This run uses the IHP SG13G2 PDK with a modified .lib file. The gates' delay, capacitance and power values were changed, so the results differ from those of the original IHP SG13G2. The other PDK files (.lef, .gds, wire RC) are unchanged.

==> src/rtl/led_pattern_engine_if.sv <==
// Control and status bundle between the switch/key synchronisers and the LED pattern engine.
interface led_pattern_engine_if #(
  parameter int unsigned WIDTH = 10,
  parameter int unsigned DIV_W = 24
);
  logic             enable;
  logic [1:0]       mode;
  logic             in;
  logic             load;
  logic [WIDTH-1:0] load_value;
  logic [DIV_W-1:0] rate;
  logic [WIDTH-1:0] leds;
  logic             step;
  logic             dir;

  modport master (
    output enable, mode, in, load, load_value, rate,
    input  leds, step, dir
  );

  modport slave (
    input  enable, mode, in, load, load_value, rate,
    output leds, step, dir
  );
endinterface

==> src/rtl/led_pattern_engine.sv <==
// Programmable-rate LED pattern engine: shift-in right/left, rotate and bounce modes,
// with parallel load, step enable, and registered step strobe / bounce direction outputs.
module led_pattern_engine #(
  parameter int unsigned WIDTH = 10,
  parameter int unsigned DIV_W = 24
) (
  input logic                  clk,
  input logic                  reset,
  led_pattern_engine_if.slave  bus_io
);

  typedef enum logic [1:0] {
    ModeShiftR = 2'b00,
    ModeShiftL = 2'b01,
    ModeRotR   = 2'b10,
    ModeBounce = 2'b11
  } mode_e;

  logic [WIDTH-1:0] leds_q, leds_d;
  logic [DIV_W-1:0] cnt_q, cnt_d;
  logic             dir_q, dir_d;
  logic             step_q, step_d;
  logic             step_evt;
  mode_e            mode;

  assign mode = mode_e'(bus_io.mode);
  // >= rather than == so a lowered rate takes effect without wrapping the counter.
  assign step_evt = bus_io.enable && (cnt_q >= bus_io.rate);

  always_comb begin
    leds_d = leds_q;
    cnt_d  = cnt_q;
    dir_d  = dir_q;
    step_d = 1'b0;
    if (bus_io.load) begin
      leds_d = bus_io.load_value;
      cnt_d  = '0;
      dir_d  = 1'b0;
    end else if (step_evt) begin
      cnt_d  = '0;
      step_d = 1'b1;
      unique case (mode)
        ModeShiftR: leds_d = {bus_io.in, leds_q[WIDTH-1:1]};
        ModeShiftL: leds_d = {leds_q[WIDTH-2:0], bus_io.in};
        ModeRotR:   leds_d = {leds_q[0], leds_q[WIDTH-1:1]};
        ModeBounce: begin
          if (leds_q[0] && leds_q[WIDTH-1]) begin
            leds_d = leds_q;
          end else if (!dir_q && leds_q[0]) begin
            // Reverse and move on the same step so the end LED does not dwell.
            dir_d  = 1'b1;
            leds_d = {leds_q[WIDTH-2:0], 1'b0};
          end else if (dir_q && leds_q[WIDTH-1]) begin
            dir_d  = 1'b0;
            leds_d = {1'b0, leds_q[WIDTH-1:1]};
          end else if (dir_q) begin
            leds_d = {leds_q[WIDTH-2:0], 1'b0};
          end else begin
            leds_d = {1'b0, leds_q[WIDTH-1:1]};
          end
        end
        default: leds_d = leds_q;
      endcase
    end else if (bus_io.enable) begin
      cnt_d = cnt_q + DIV_W'(1);
    end
  end

  always_ff @(posedge clk) begin
    if (reset) begin
      leds_q <= '0;
      cnt_q  <= '0;
      dir_q  <= 1'b0;
      step_q <= 1'b0;
    end else begin
      leds_q <= leds_d;
      cnt_q  <= cnt_d;
      dir_q  <= dir_d;
      step_q <= step_d;
    end
  end

  assign bus_io.leds = leds_q;
  assign bus_io.step = step_q;
  assign bus_io.dir  = dir_q;

endmodule

==> src/flat_wrapper.sv <==
// flat-port wrapper written by rule: the top's interface ports become plain ports
module led_pattern_engine_flat 
#(
  parameter int unsigned WIDTH = 10,
  parameter int unsigned DIV_W = 24
)
  (clk, reset, bus_io_enable, bus_io_mode, bus_io_in, bus_io_load, bus_io_load_value, bus_io_rate, bus_io_leds, bus_io_step, bus_io_dir);
  led_pattern_engine_if #(.WIDTH(WIDTH), .DIV_W(DIV_W)) bus_io_i ();
  input logic clk;
  input logic reset;
  input wire logic [$bits(bus_io_i.enable)-1:0] bus_io_enable;
  input wire logic [$bits(bus_io_i.mode)-1:0] bus_io_mode;
  input wire logic [$bits(bus_io_i.in)-1:0] bus_io_in;
  input wire logic [$bits(bus_io_i.load)-1:0] bus_io_load;
  input wire logic [$bits(bus_io_i.load_value)-1:0] bus_io_load_value;
  input wire logic [$bits(bus_io_i.rate)-1:0] bus_io_rate;
  output wire logic [$bits(bus_io_i.leds)-1:0] bus_io_leds;
  output wire logic [$bits(bus_io_i.step)-1:0] bus_io_step;
  output wire logic [$bits(bus_io_i.dir)-1:0] bus_io_dir;
  assign bus_io_i.enable = bus_io_enable;
  assign bus_io_i.mode = bus_io_mode;
  assign bus_io_i.in = bus_io_in;
  assign bus_io_i.load = bus_io_load;
  assign bus_io_i.load_value = bus_io_load_value;
  assign bus_io_i.rate = bus_io_rate;
  assign bus_io_leds = bus_io_i.leds;
  assign bus_io_step = bus_io_i.step;
  assign bus_io_dir = bus_io_i.dir;
  led_pattern_engine #(.WIDTH(WIDTH), .DIV_W(DIV_W)) u_core (.clk(clk), .reset(reset), .bus_io(bus_io_i));
endmodule
==> config.mk <==
export PLATFORM = ihp-sg13g2
export DESIGN_NAME = led_pattern_engine_flat
export DESIGN_NICKNAME = d
export VERILOG_FILES = /design/src/rtl/led_pattern_engine_if.sv /design/src/rtl/led_pattern_engine.sv /design/src/flat_wrapper.sv
export SDC_FILE = /design/constraint.sdc
export NUM_CORES = 1
export LEC_CHECK = 0
export BUFFER_PORTS_ARGS = -buffer_cell sg13g2_buf_2
export CAP_MARGIN = 20
export CORE_MARGIN = 25
export CORE_UTILIZATION = 50
export CTS_CLUSTER_DIAMETER = 60
export DETAILED_ROUTE_END_ITERATION = 6
export LIB_FILES = /design/modified/sg13g2_stdcell_typ_1p20V_25C.lib
export PLACE_DENSITY_LB_ADDON = 0.3
export SYNTH_ARGS = -nofsm -noshare
export SYNTH_HDL_FRONTEND = slang
export SYNTH_SLANG_ARGS = --single-unit
==> constraint.sdc <==
create_clock -name clk -period 1.44 [get_ports clk]
set_clock_uncertainty 0.15 [all_clocks]
set_input_delay 0.288 -clock clk [delete_from_list [all_inputs] [get_ports clk]]
set_output_delay 0.288 -clock clk [all_outputs]
set_load 0.02 [all_outputs]
==> ihp-sg13g2_excerpts/config.mk <==
# Excerpt of ihp-sg13g2/config.mk
# A value set with ?= is a default, which the design's own settings replace.
export DONT_USE_CELLS += \
sg13g2_lgcp_1 \
sg13g2_sighold \
sg13g2_slgcp_1 \
sg13g2_dfrbp_2
export CORE_MARGIN ?= 17.5
export PLACE_DENSITY ?= 0.65
export MIN_ROUTING_LAYER    ?= Metal2
export MAX_ROUTING_LAYER    ?= Metal5
==> ihp-sg13g2_excerpts/tech.lef <==
# Excerpt of ihp-sg13g2/lef/sg13g2_tech.lef
LAYER Metal1
  TYPE ROUTING ;
  DIRECTION HORIZONTAL ;
  PITCH 0.42 ;
  WIDTH 0.16 ;
END Metal1
LAYER Metal2
  TYPE ROUTING ;
  DIRECTION VERTICAL ;
  PITCH 0.48 ;
  WIDTH 0.20 ;
END Metal2
LAYER Metal3
  TYPE ROUTING ;
  DIRECTION HORIZONTAL ;
  PITCH 0.42 ;
  WIDTH 0.20 ;
END Metal3
LAYER Metal4
  TYPE ROUTING ;
  DIRECTION VERTICAL ;
  PITCH 0.48 ;
  WIDTH 0.20 ;
END Metal4
LAYER Metal5
  TYPE ROUTING ;
  DIRECTION HORIZONTAL ;
  PITCH 0.42 ;
  WIDTH 0.20 ;
END Metal5
# Excerpt of ihp-sg13g2/lef/sg13g2_stdcell.lef
SITE CoreSite
  CLASS CORE ;
  SIZE 0.48 BY 3.78 ;
END CoreSite
==> ihp-sg13g2_excerpts/setRC.tcl <==
# Excerpt of ihp-sg13g2/setRC.tcl
# kohm/um and pF/um, for estimates until the routed wires are extracted.
set_layer_rc -layer Metal2 -resistance 2.53519E-03 -capacitance 1.69121E-04
set_layer_rc -layer Metal3 -resistance 1.54329E-03 -capacitance 1.82832E-04
set_layer_rc -layer Metal4 -resistance 6.31424E-04 -capacitance 1.66454E-04
set_layer_rc -layer Metal5 -resistance 6.84051E-04 -capacitance 8.57431E-05
set_wire_rc -signal -resistance 2.07259E-03 -capacitance 1.73072E-04
set_wire_rc -clock -resistance 2.48603E-03 -capacitance 1.44812E-04
==> ihp-sg13g2_excerpts/modified/cells.lib <==
/* modified .lib: these are not the original PDK's values */
/* An excerpt, not the whole library; the values are the modified ones that the flow read. It holds,
   for a selection of cell families, the type with the most instances after synthesis. It also
   covers part of the worst setup path after synthesis. Some of that path's arcs have their delay
   table, with only the index points near the path's slews and loads. Where several tables fit an
   arc's edges, the slowest sets its delay; tables that set no delay on this path are left out. The
   other tables are samples, cut to their first index points. Everything else is left out. */
/* /design/modified/sg13g2_stdcell_typ_1p20V_25C.lib (modified) */
library (sg13g2_stdcell_typ_1p20V_25C) {
  delay_model : table_lookup;
  capacitive_load_unit (1,pf);
  leakage_power_unit : "1pW";
  time_unit : "1ns";
  voltage_unit : "1V";
  nom_voltage : 1.2;
  power_lut_template (POWER_7x7ds1) {
    variable_1 : input_transition_time;
    variable_2 : total_output_net_capacitance;
  }
  lu_table_template (TIMING_DELAY_7x7ds1) {
    variable_1 : input_net_transition;
    variable_2 : total_output_net_capacitance;
  }
  power_lut_template (passive_POWER_7x1ds1) {
    variable_1 : input_transition_time;
  }
  cell (sg13g2_a21oi_1) {
    area : 9.072;
    cell_leakage_power : 191.177;
    pin (Y) {
      direction : "output";
      function : "!((A1*A2)+B1)";
      timing () {
        related_pin : "A1";
        timing_sense : negative_unate;
        timing_type : combinational;
        cell_rise (TIMING_DELAY_7x7ds1) {
          index_1 ("0.0186, 0.0966");
          index_2 ("0.001, 0.0234, 0.039");
          values ( \
            "0.0440956, 0.167981, 0.252612", \
            "0.0682889, 0.198492, 0.283522" \
          );
        }
      }
    }
    pin (A1) {
      direction : "input";
      capacitance : 0.00277281;
    }
    pin (A2) {
      direction : "input";
      capacitance : 0.00280553;
    }
    pin (B1) {
      direction : "input";
      capacitance : 0.00264803;
    }
  }
  cell (sg13g2_and4_1) {
    area : 14.5152;
    cell_leakage_power : 279.513;
    pin (X) {
      direction : "output";
      function : "(A*B*C*D)";
      timing () {
        related_pin : "B";
        timing_sense : positive_unate;
        timing_type : combinational;
        cell_rise (TIMING_DELAY_7x7ds1) {
          index_1 ("0.0186, 0.0966");
          index_2 ("0.001, 0.0234");
          values ( \
            "0.123756, 0.204473", \
            "0.152335, 0.233329" \
          );
        }
      }
    }
    pin (A) {
      direction : "input";
      capacitance : 0.00270154;
    }
    pin (B) {
      direction : "input";
      capacitance : 0.0028452;
    }
    pin (C) {
      direction : "input";
      capacitance : 0.00283996;
    }
    pin (D) {
      direction : "input";
      capacitance : 0.00284903;
    }
  }
  cell (sg13g2_buf_1) {
    area : 7.2576;
    cell_leakage_power : 212.912;
    pin (X) {
      direction : "output";
      function : "A";
      timing () {
        related_pin : "A";
        timing_sense : positive_unate;
        timing_type : combinational;
        cell_rise (TIMING_DELAY_7x7ds1) {
          index_1 ("0.0186, 0.0966");
          index_2 ("0.001, 0.0234");
          values ( \
            "0.0621261, 0.144144", \
            "0.103718, 0.186535" \
          );
        }
      }
    }
    pin (A) {
      direction : "input";
      capacitance : 0.00221812;
    }
  }
  cell (sg13g2_dfrbpq_1) {
    area : 48.9888;
    cell_leakage_power : 750.459;
    pin (Q) {
      direction : "output";
      function : "IQ";
      timing () {
        related_pin : "CLK";
        timing_sense : non_unate;
        timing_type : rising_edge;
        cell_rise (TIMING_DELAY_7x7ds1) {
          index_1 ("0.0186, 0.0966");
          index_2 ("0.001, 0.0234, 0.039");
          values ( \
            "0.12505, 0.177245, 0.211898", \
            "0.155106, 0.207762, 0.242507" \
          );
        }
      }
    }
    pin (CLK) {
      direction : "input";
      capacitance : 0.00290816;
      internal_power () {
        rise_power (passive_POWER_7x1ds1) {
          index_1 ("0.0186, 0.0966");
          values ( \
            "0.0149132, 0.0143917" \
          );
        }
      }
    }
    pin (D) {
      direction : "input";
      capacitance : 0.0014906;
    }
    pin (RESET_B) {
      direction : "input";
      capacitance : 0.00534099;
    }
    ff (IQ,IQN) {
      clear : "RESET_B'";
      clocked_on : "CLK";
      next_state : "D";
    }
  }
  cell (sg13g2_inv_1) {
    area : 5.4432;
    cell_leakage_power : 179.559;
    pin (Y) {
      direction : "output";
      function : "!(A)";
      timing () {
        related_pin : "A";
        timing_sense : negative_unate;
        timing_type : combinational;
        cell_rise (TIMING_DELAY_7x7ds1) {
          index_1 ("0.0186, 0.0966, 0.174");
          index_2 ("0.001, 0.0234, 0.039");
          values ( \
            "0.0180969, 0.0747093, 0.112761", \
            "0.0350534, 0.112094, 0.151661", \
            "0.0435242, 0.141706, 0.185889" \
          );
        }
      }
    }
    pin (A) {
      direction : "input";
      capacitance : 0.00215059;
    }
  }
  cell (sg13g2_mux2_1) {
    area : 18.144;
    cell_leakage_power : 509.922;
    pin (X) {
      direction : "output";
      function : "(!S*A0)+(S*A1)";
      timing () {
        related_pin : "A0";
        timing_sense : positive_unate;
        timing_type : combinational;
        cell_rise (TIMING_DELAY_7x7ds1) {
          index_1 ("0.0186, 0.0966, 0.174");
          index_2 ("0.001, 0.0234");
          values ( \
            "0.0552114, 0.104564", \
            "0.0800298, 0.129615", \
            "0.0969185, 0.147128" \
          );
        }
      }
    }
    pin (A0) {
      direction : "input";
      capacitance : 0.00305861;
    }
    pin (A1) {
      direction : "input";
      capacitance : 0.00317307;
    }
    pin (S) {
      direction : "input";
      capacitance : 0.00555534;
    }
  }
  cell (sg13g2_nand2b_1) {
    area : 9.072;
    cell_leakage_power : 356.272;
    pin (Y) {
      direction : "output";
      function : "!(!A_N*B)";
    }
    pin (A_N) {
      direction : "input";
      capacitance : 0.00190585;
    }
    pin (B) {
      direction : "input";
      capacitance : 0.00257156;
    }
  }
  cell (sg13g2_nand3_1) {
    area : 9.072;
    pin (Y) {
      direction : "output";
      function : "!(A*B*C)";
      timing () {
        related_pin : "C";
        timing_sense : negative_unate;
        timing_type : combinational;
        cell_fall (TIMING_DELAY_7x7ds1) {
          index_1 ("0.0186, 0.0966");
          index_2 ("0.001, 0.0234, 0.039");
          values ( \
            "0.0588656, 0.198288, 0.294006", \
            "0.0853797, 0.230476, 0.326707" \
          );
        }
      }
    }
    pin (A) {
      direction : "input";
      capacitance : 0.0024478;
    }
    pin (B) {
      direction : "input";
      capacitance : 0.00255807;
    }
    pin (C) {
      direction : "input";
      capacitance : 0.00253229;
    }
  }
  cell (sg13g2_nand4_1) {
    area : 10.8864;
    pin (Y) {
      direction : "output";
      function : "!(A*B*C*D)";
      timing () {
        related_pin : "C";
        timing_sense : negative_unate;
        timing_type : combinational;
        cell_fall (TIMING_DELAY_7x7ds1) {
          index_1 ("0.0966, 0.174");
          index_2 ("0.001, 0.0234");
          values ( \
            "0.107985, 0.295715", \
            "0.126446, 0.322565" \
          );
        }
      }
    }
    pin (A) {
      direction : "input";
      capacitance : 0.00244038;
    }
    pin (B) {
      direction : "input";
      capacitance : 0.00255879;
    }
    pin (C) {
      direction : "input";
      capacitance : 0.00257471;
    }
    pin (D) {
      direction : "input";
      capacitance : 0.00254944;
    }
  }
  cell (sg13g2_nor2_1) {
    area : 7.2576;
    cell_leakage_power : 116.922;
    pin (Y) {
      direction : "output";
      function : "!(A+B)";
      timing () {
        related_pin : "B";
        timing_sense : negative_unate;
        timing_type : combinational;
        cell_rise (TIMING_DELAY_7x7ds1) {
          index_1 ("0.0186, 0.0966");
          index_2 ("0.001, 0.0234");
          values ( \
            "0.0276461, 0.13095", \
            "0.0454883, 0.158487" \
          );
        }
      }
      internal_power () {
        related_pin : "B";
        rise_power (POWER_7x7ds1) {
          index_1 ("0.0186, 0.0966");
          index_2 ("0.001, 0.0234");
          values ( \
            "0.00281261, 0.00333868", \
            "0.00270757, 0.00301975" \
          );
        }
      }
    }
    pin (A) {
      direction : "input";
      capacitance : 0.00231092;
    }
    pin (B) {
      direction : "input";
      capacitance : 0.00221849;
    }
  }
  cell (sg13g2_nor3_2) {
    area : 16.3296;
    pin (Y) {
      direction : "output";
      function : "!(A+B+C)";
      timing () {
        related_pin : "A";
        timing_sense : negative_unate;
        timing_type : combinational;
        cell_rise (TIMING_DELAY_7x7ds1) {
          index_1 ("0.0966, 0.174, 0.3294");
          index_2 ("0.001, 0.0468");
          values ( \
            "0.0740145, 0.235459", \
            "0.0856245, 0.252414", \
            "0.100256, 0.282986" \
          );
        }
      }
    }
    pin (A) {
      direction : "input";
      capacitance : 0.00437736;
    }
    pin (B) {
      direction : "input";
      capacitance : 0.00437137;
    }
    pin (C) {
      direction : "input";
      capacitance : 0.00423461;
    }
  }
  cell (sg13g2_o21ai_1) {
    area : 9.072;
    cell_leakage_power : 354.592;
    pin (Y) {
      direction : "output";
      function : "!((A1+A2)*B1)";
      timing () {
        related_pin : "A1";
        timing_sense : negative_unate;
        timing_type : combinational;
        cell_rise (TIMING_DELAY_7x7ds1) {
          index_1 ("0.0186, 0.0966, 0.174");
          index_2 ("0.001, 0.0234");
          values ( \
            "0.0668415, 0.223627", \
            "0.0953483, 0.256032", \
            "0.113884, 0.283765" \
          );
        }
      }
    }
    pin (A1) {
      direction : "input";
      capacitance : 0.00259609;
    }
    pin (A2) {
      direction : "input";
      capacitance : 0.00257226;
    }
    pin (B1) {
      direction : "input";
      capacitance : 0.00247142;
    }
  }
  cell (sg13g2_or4_1) {
    area : 14.5152;
    cell_leakage_power : 237.048;
    pin (X) {
      direction : "output";
      function : "(A+B+C+D)";
      timing () {
        related_pin : "A";
        timing_sense : positive_unate;
        timing_type : combinational;
        cell_rise (TIMING_DELAY_7x7ds1) {
          index_1 ("0.0186, 0.0966, 0.174");
          index_2 ("0.001, 0.0234");
          values ( \
            "0.0506625, 0.102893", \
            "0.0829725, 0.135089", \
            "0.105299, 0.158341" \
          );
        }
      }
    }
    pin (A) {
      direction : "input";
      capacitance : 0.00227731;
    }
    pin (B) {
      direction : "input";
      capacitance : 0.00219749;
    }
    pin (C) {
      direction : "input";
      capacitance : 0.00216866;
    }
    pin (D) {
      direction : "input";
      capacitance : 0.00209642;
    }
  }
  cell (sg13g2_tiehi) {
    area : 7.2576;
    cell_leakage_power : 111.487;
    pin (L_HI) {
      direction : "output";
      function : "1";
    }
  }
  cell (sg13g2_xor2_1) {
    area : 14.5152;
    cell_leakage_power : 428.775;
    pin (X) {
      direction : "output";
      function : "(A^B)";
      timing () {
        related_pin : "B";
        timing_sense : positive_unate;
        timing_type : combinational;
        when : "!A";
        cell_fall (TIMING_DELAY_7x7ds1) {
          index_1 ("0.0966, 0.174");
          index_2 ("0.001, 0.0234, 0.039");
          values ( \
            "0.105447, 0.164062, 0.197424", \
            "0.125427, 0.185517, 0.219278" \
          );
        }
      }
      internal_power () {
        related_pin : "B";
        rise_power (POWER_7x7ds1) {
          index_1 ("0.0186, 0.0966");
          index_2 ("0.001, 0.0234, 0.039");
          values ( \
            "0.00883164, 0.00831126, 0.00804222", \
            "0.00796554, 0.00789654, 0.00772272" \
          );
        }
      }
    }
    pin (A) {
      direction : "input";
      capacitance : 0.00482603;
    }
    pin (B) {
      direction : "input";
      capacitance : 0.00431391;
    }
  }
}
# results with the modified .lib
# The excerpt's cells in the synthesized netlist
[synth_cell_usage]
columns = ["cell_type", "count", "area_um2"]
rows = [
  ["nor2_1", 46, 333.8],
  ["dfrbpq_1", 36, 1763.6],
  ["xor2_1", 25, 362.9],
  ["nand2b_1", 23, 208.7],
  ["o21ai_1", 19, 172.4],
  ["a21oi_1", 17, 154.2],
  ["mux2_1", 15, 272.2],
  ["inv_1", 12, 65.3],
  ["nand3_1", 11, 99.8],
  ["buf_1", 8, 58.1],
  ["nand4_1", 6, 65.3],
  ["and4_1", 4, 58.1],
  ["or4_1", 3, 43.5],
  ["nor3_2", 2, 32.7],
  ["tiehi", 1, 7.3],
  ["types not in the excerpt (14)", 88, 892.6],
  ["all cells", 316, 4590.4],
]

# Cell delays on the worst setup path before layout
# No wires, ideal clock.
[synth_path_start]
path_kind = "input-to-reg"
input_arrival_ns = 0.2880
[synth_path_arcs]
columns = ["cell_type", "arc", "edge_in_out", "input_transition_ns", "fanout", "load_pF", "arc_delay_ns"]
rows = [
  ["and4_1", "B to X", "rise to rise", 0.0000, 4, 0.0125, 0.1582],
  ["and4_1", "D to X", "rise to rise", 0.0728, 4, 0.0122, 0.1947],
  ["nand3_1", "C to Y", "rise to fall", 0.0719, 4, 0.0133, 0.1558],
  ["nor3_2", "A to Y", "fall to rise", 0.1398, 10, 0.0277, 0.1762],
  ["nand4_1", "C to Y", "rise to fall", 0.1634, 1, 0.0042, 0.1522],
  ["xor2_1", "B to X", "fall to fall", 0.0984, 1, 0.0022, 0.1090],
  ["nor2_1", "B to Y", "fall to rise", 0.0457, 1, 0.0015, 0.0361],
]
[synth_path_end]
t_arrival_ns = 1.2702
required_ns = 1.1952
setup_slack_ns = -0.0750

# results with the modified .lib
==> impl_metrics.py <==
metrics = {
    "die": {
        "coreArea_um2": 8620,
        "taps": 0,
        "io_pins": 53,
        "rows": 24,
        "die_width_um": 146,
        "die_area_um2": 21300,
        "initial_core_util": 0.532,
        "die_h_um": 146,
    },
    "cts": {
        "cts.hold.buffers_added": 0,
        "cts-buffers-inserted": 9,
        "clockBufferDepth": 2,
        "cts_tree": "built",
        "clk_pin_slew_ns": 0.06,
        "htree_levels": 3,
        "cts_sinks": 36,
        "clock_latency_ns": 0.29,
        "root_buffer": "buf_4",
    },
    "worst_hold_path": {
        "hp-class": "in -> reg",
    },
    "routing": {
        "dr.pass1.iters": 4,
        "drtAntennaViolNets": 0,
        "routed_wl_mm": 9.38,
        "via_per_inst": 5.23,
        "first_iter_violations": 182,
        "wl_per_cell_um": 20.4,
        "num_vias": 2400,
        "drc_errors": 0,
    },
    "synthesis": {
        "synth_top_area_cell": "dfrbpq_1",
        "ys_types": 29,
        "synth_warnings": 1,
        "ys_ff_latch": 36,
        "yosysTopAreaCellShare": 0.384,
        "synth-seq-area-share": 0.384,
        "avgSynthCellArea_um2": 14.5,
        "synth.area.top_cells": "dfrbpq_1 (38%), xor2_1 (7.9%), nor2_1 (7.3%), nor2b_1 (6.3%), mux2_1 (5.9%)",
        "synth_area_um2": 4590,
        "ys.flop_type": "dfrbpq_1",
        "synth_cells": 316,
    },
    "setup_path": {
        "cp-start-kind": "register",
        "crit_fanout": 7,
        "cpMostUsedCell": "buf_1",
        "path_cells": "xor2_1 -> nor4_2 -> buf_1 -> buf_1 -> a221oi_1 -> o21ai_1 -> buf_2 -> nor2_1",
        "max_stage_delay_ns": 0.22,
        "worstPathRequired_ns": 1.49,
        "crit_path_end_kind": "register",
        "crit_family": "buffers and inverters",
        "path_class": "reg -> reg",
        "critPathSlowestCell": "buf_2",
        "crit_buf_inv": 3,
        "cp.arrival_ns": 1.51,
    },
    "final_layout": {
        "final_common_cell": "buf_2",
        "areaGrowthSynthToFinish_pct": 28.9,
        "final_cell_mix": "buf_2 (64), buf_1 (41), nor2_1 (36), tiehi (36), nor2b_1 (32)",
        "diodes": 0,
        "stdcell_area_um2": 5910,
        "nNetsFinal": 498,
        "drive_gt1_frac": 0.211,
    },
    "grt": {
        "grt_max_degree": 9,
        "grt_pass1_vias": 2435,
        "track_usage": 0.0601,
        "antenna_found_initial": 0,
        "grt_pass1_wl_mm": 14.6,
        "grt_overflow_total": 0,
    },
    "timing": {
        "rsz0062_at_grt": "true",
        "min_period_ns": 1.46,
        "setup_viol": 14,
        "slew_headroom": 0.883,
        "finalHoldViolCount": 0,
        "tns_ns": -0.141,
        "layout_setup_ws_ns": -0.0216,
        "max_freq_mhz": 684,
        "tightestPinTransition_ns": 0.295,
        "post-route-period-util": 1.01,
        "slew_viol_final": 0,
        "drv_fanout": 0,
    },
    "placement": {
        "post-place-ws_ns": -0.217,
        "placed_cell_area_um2": 5650,
        "dp_hpwl_mm": 7.66,
        "gp_congestion": 0.515,
        "io_buffers": 52,
    },
    "pwr": {
        "seqPwrFrac": 0.705,
        "p_comb_frac": 0.094,
        "vdd_drop_max_mv": 5.61,
        "swShare": 0.141,
        "clockPowerShare": 0.201,
        "p_switching_uw": 372,
        "p_per_area_nw_per_um2": 446,
        "p_leak_uw": 0.371,
        "p_int_uw": 2270,
    },
    "run_status": {
        "status": "finished, violations left",
        "violations": "setup timing",
    },
    "flow_run": {
        "drv_cap": 0,
    },
}
-- power groups by stage --
stage	Combinational, uW	Sequential (uW)	Clock, uW
floorplan	132	1900	0
global placement	237	1890	0
detailed placement	240	1890	0
CTS	244	1860	541
global route	271	1860	579
finish	247	1860	530
-- per-layer routing --
| metal | vias up | wire, um | track usage |
|---|---|---|---|
| Metal1 | 1353 | - | - |
| Metal2 | 1022 | 5450 | 0.159 |
| Metal3 | 25 | 3810 | 0.0892 |
| Metal4 | 0 | 123 | 0 |
| Metal5 | - | 0 | 0 |
-- timing repair --
item,CTS,global route
endpoints found under the setup margin,33,35
cloned,0,0
gates resized for setup,6,15
pin swaps,4,18
setup buffers,2,3
-- cell families after synthesis --
family,after synthesis,synth area share
and+or+nand+nor,163,0.319
buffers and inverters,22,0.0308
muxes,15,0.0593
other,1,0.00158
AOI/OAI and AO/OA,46,0.100
DFF,36,0.384
xor gates and xnor gates,33,0.104
-- state kept, by name, indices dropped and copies added (netlist names) --
signal              count
u_core.bus_io.leds     10
u_core.bus_io.dir       1
u_core.bus_io.step      1
u_core.cnt_q           24
-- worst register-to-register path: stages (launching register included) --
cell      delay, ns
dfrbpq_2       0.17
xor2_1         0.10
nor4_2         0.16
buf_1          0.13
buf_1          0.10
a221oi_1       0.09
o21ai_1        0.21
buf_2          0.22
nor2_1         0.05
-- cell type report --
| type | instances | area, um2 |
|---|---|---|
| Multi-Input combinational cell | 257 | 2720 |
| Tie cell | 36 | 261 |
| Clock buffer | 13 | 167 |
| Fill cell | 460 | 2710 |
| Inverter | 12 | 65.3 |
| Sequential cell | 36 | 1770 |
| Timing Repair Buffer | 105 | 927 |
-- cells in the mapped netlist (3+ instances only) --
cell type,number
mux2_1,15
nor3_1,5
a21oi_1,17
xor2_1,25
dfrbpq_1,36
nand4_1,6
inv_1,12
nor2b_1,32
nand3_1,11
nand2b_1,23
a221oi_1,6
and4_1,4
xnor2_1,8
buf_1,8
or4_1,3
nor2_1,46
nor4_1,7
nand2_1,16
o21ai_1,19
-- final timing paths --
check,from,end,slack (ns),depth (start not counted)
worst max-delay path,u_core.cnt_q[16],u_core.cnt_q[7],-0.02,8
worst min-delay path,bus_io_load_value[0],u_core.bus_io.leds[0],0.08,4
worst max register to register,u_core.cnt_q[16],u_core.cnt_q[7],-0.02,8
worst min register to register,u_core.cnt_q[23],u_core.cnt_q[23],0.14,2
-- per-stage QoR --
step / hold slack, ns / cells / power [uW] / utilization
2_1_floorplan: 0.0971 / 351 / 2030 / -
6_report: 0.0810 / 459 / 2640 / 0.686
3_3_place_gp: 0.122 / 441 / 2130 / 0.656
4_1_cts: 0.0656 / 456 / 2640 / 0.678
5_1_grt: 0.0666 / 459 / 2710 / 0.686
3_5_place_dp: 0.134 / 441 / 2130 / 0.656
(Power assumes the default switching activity.)
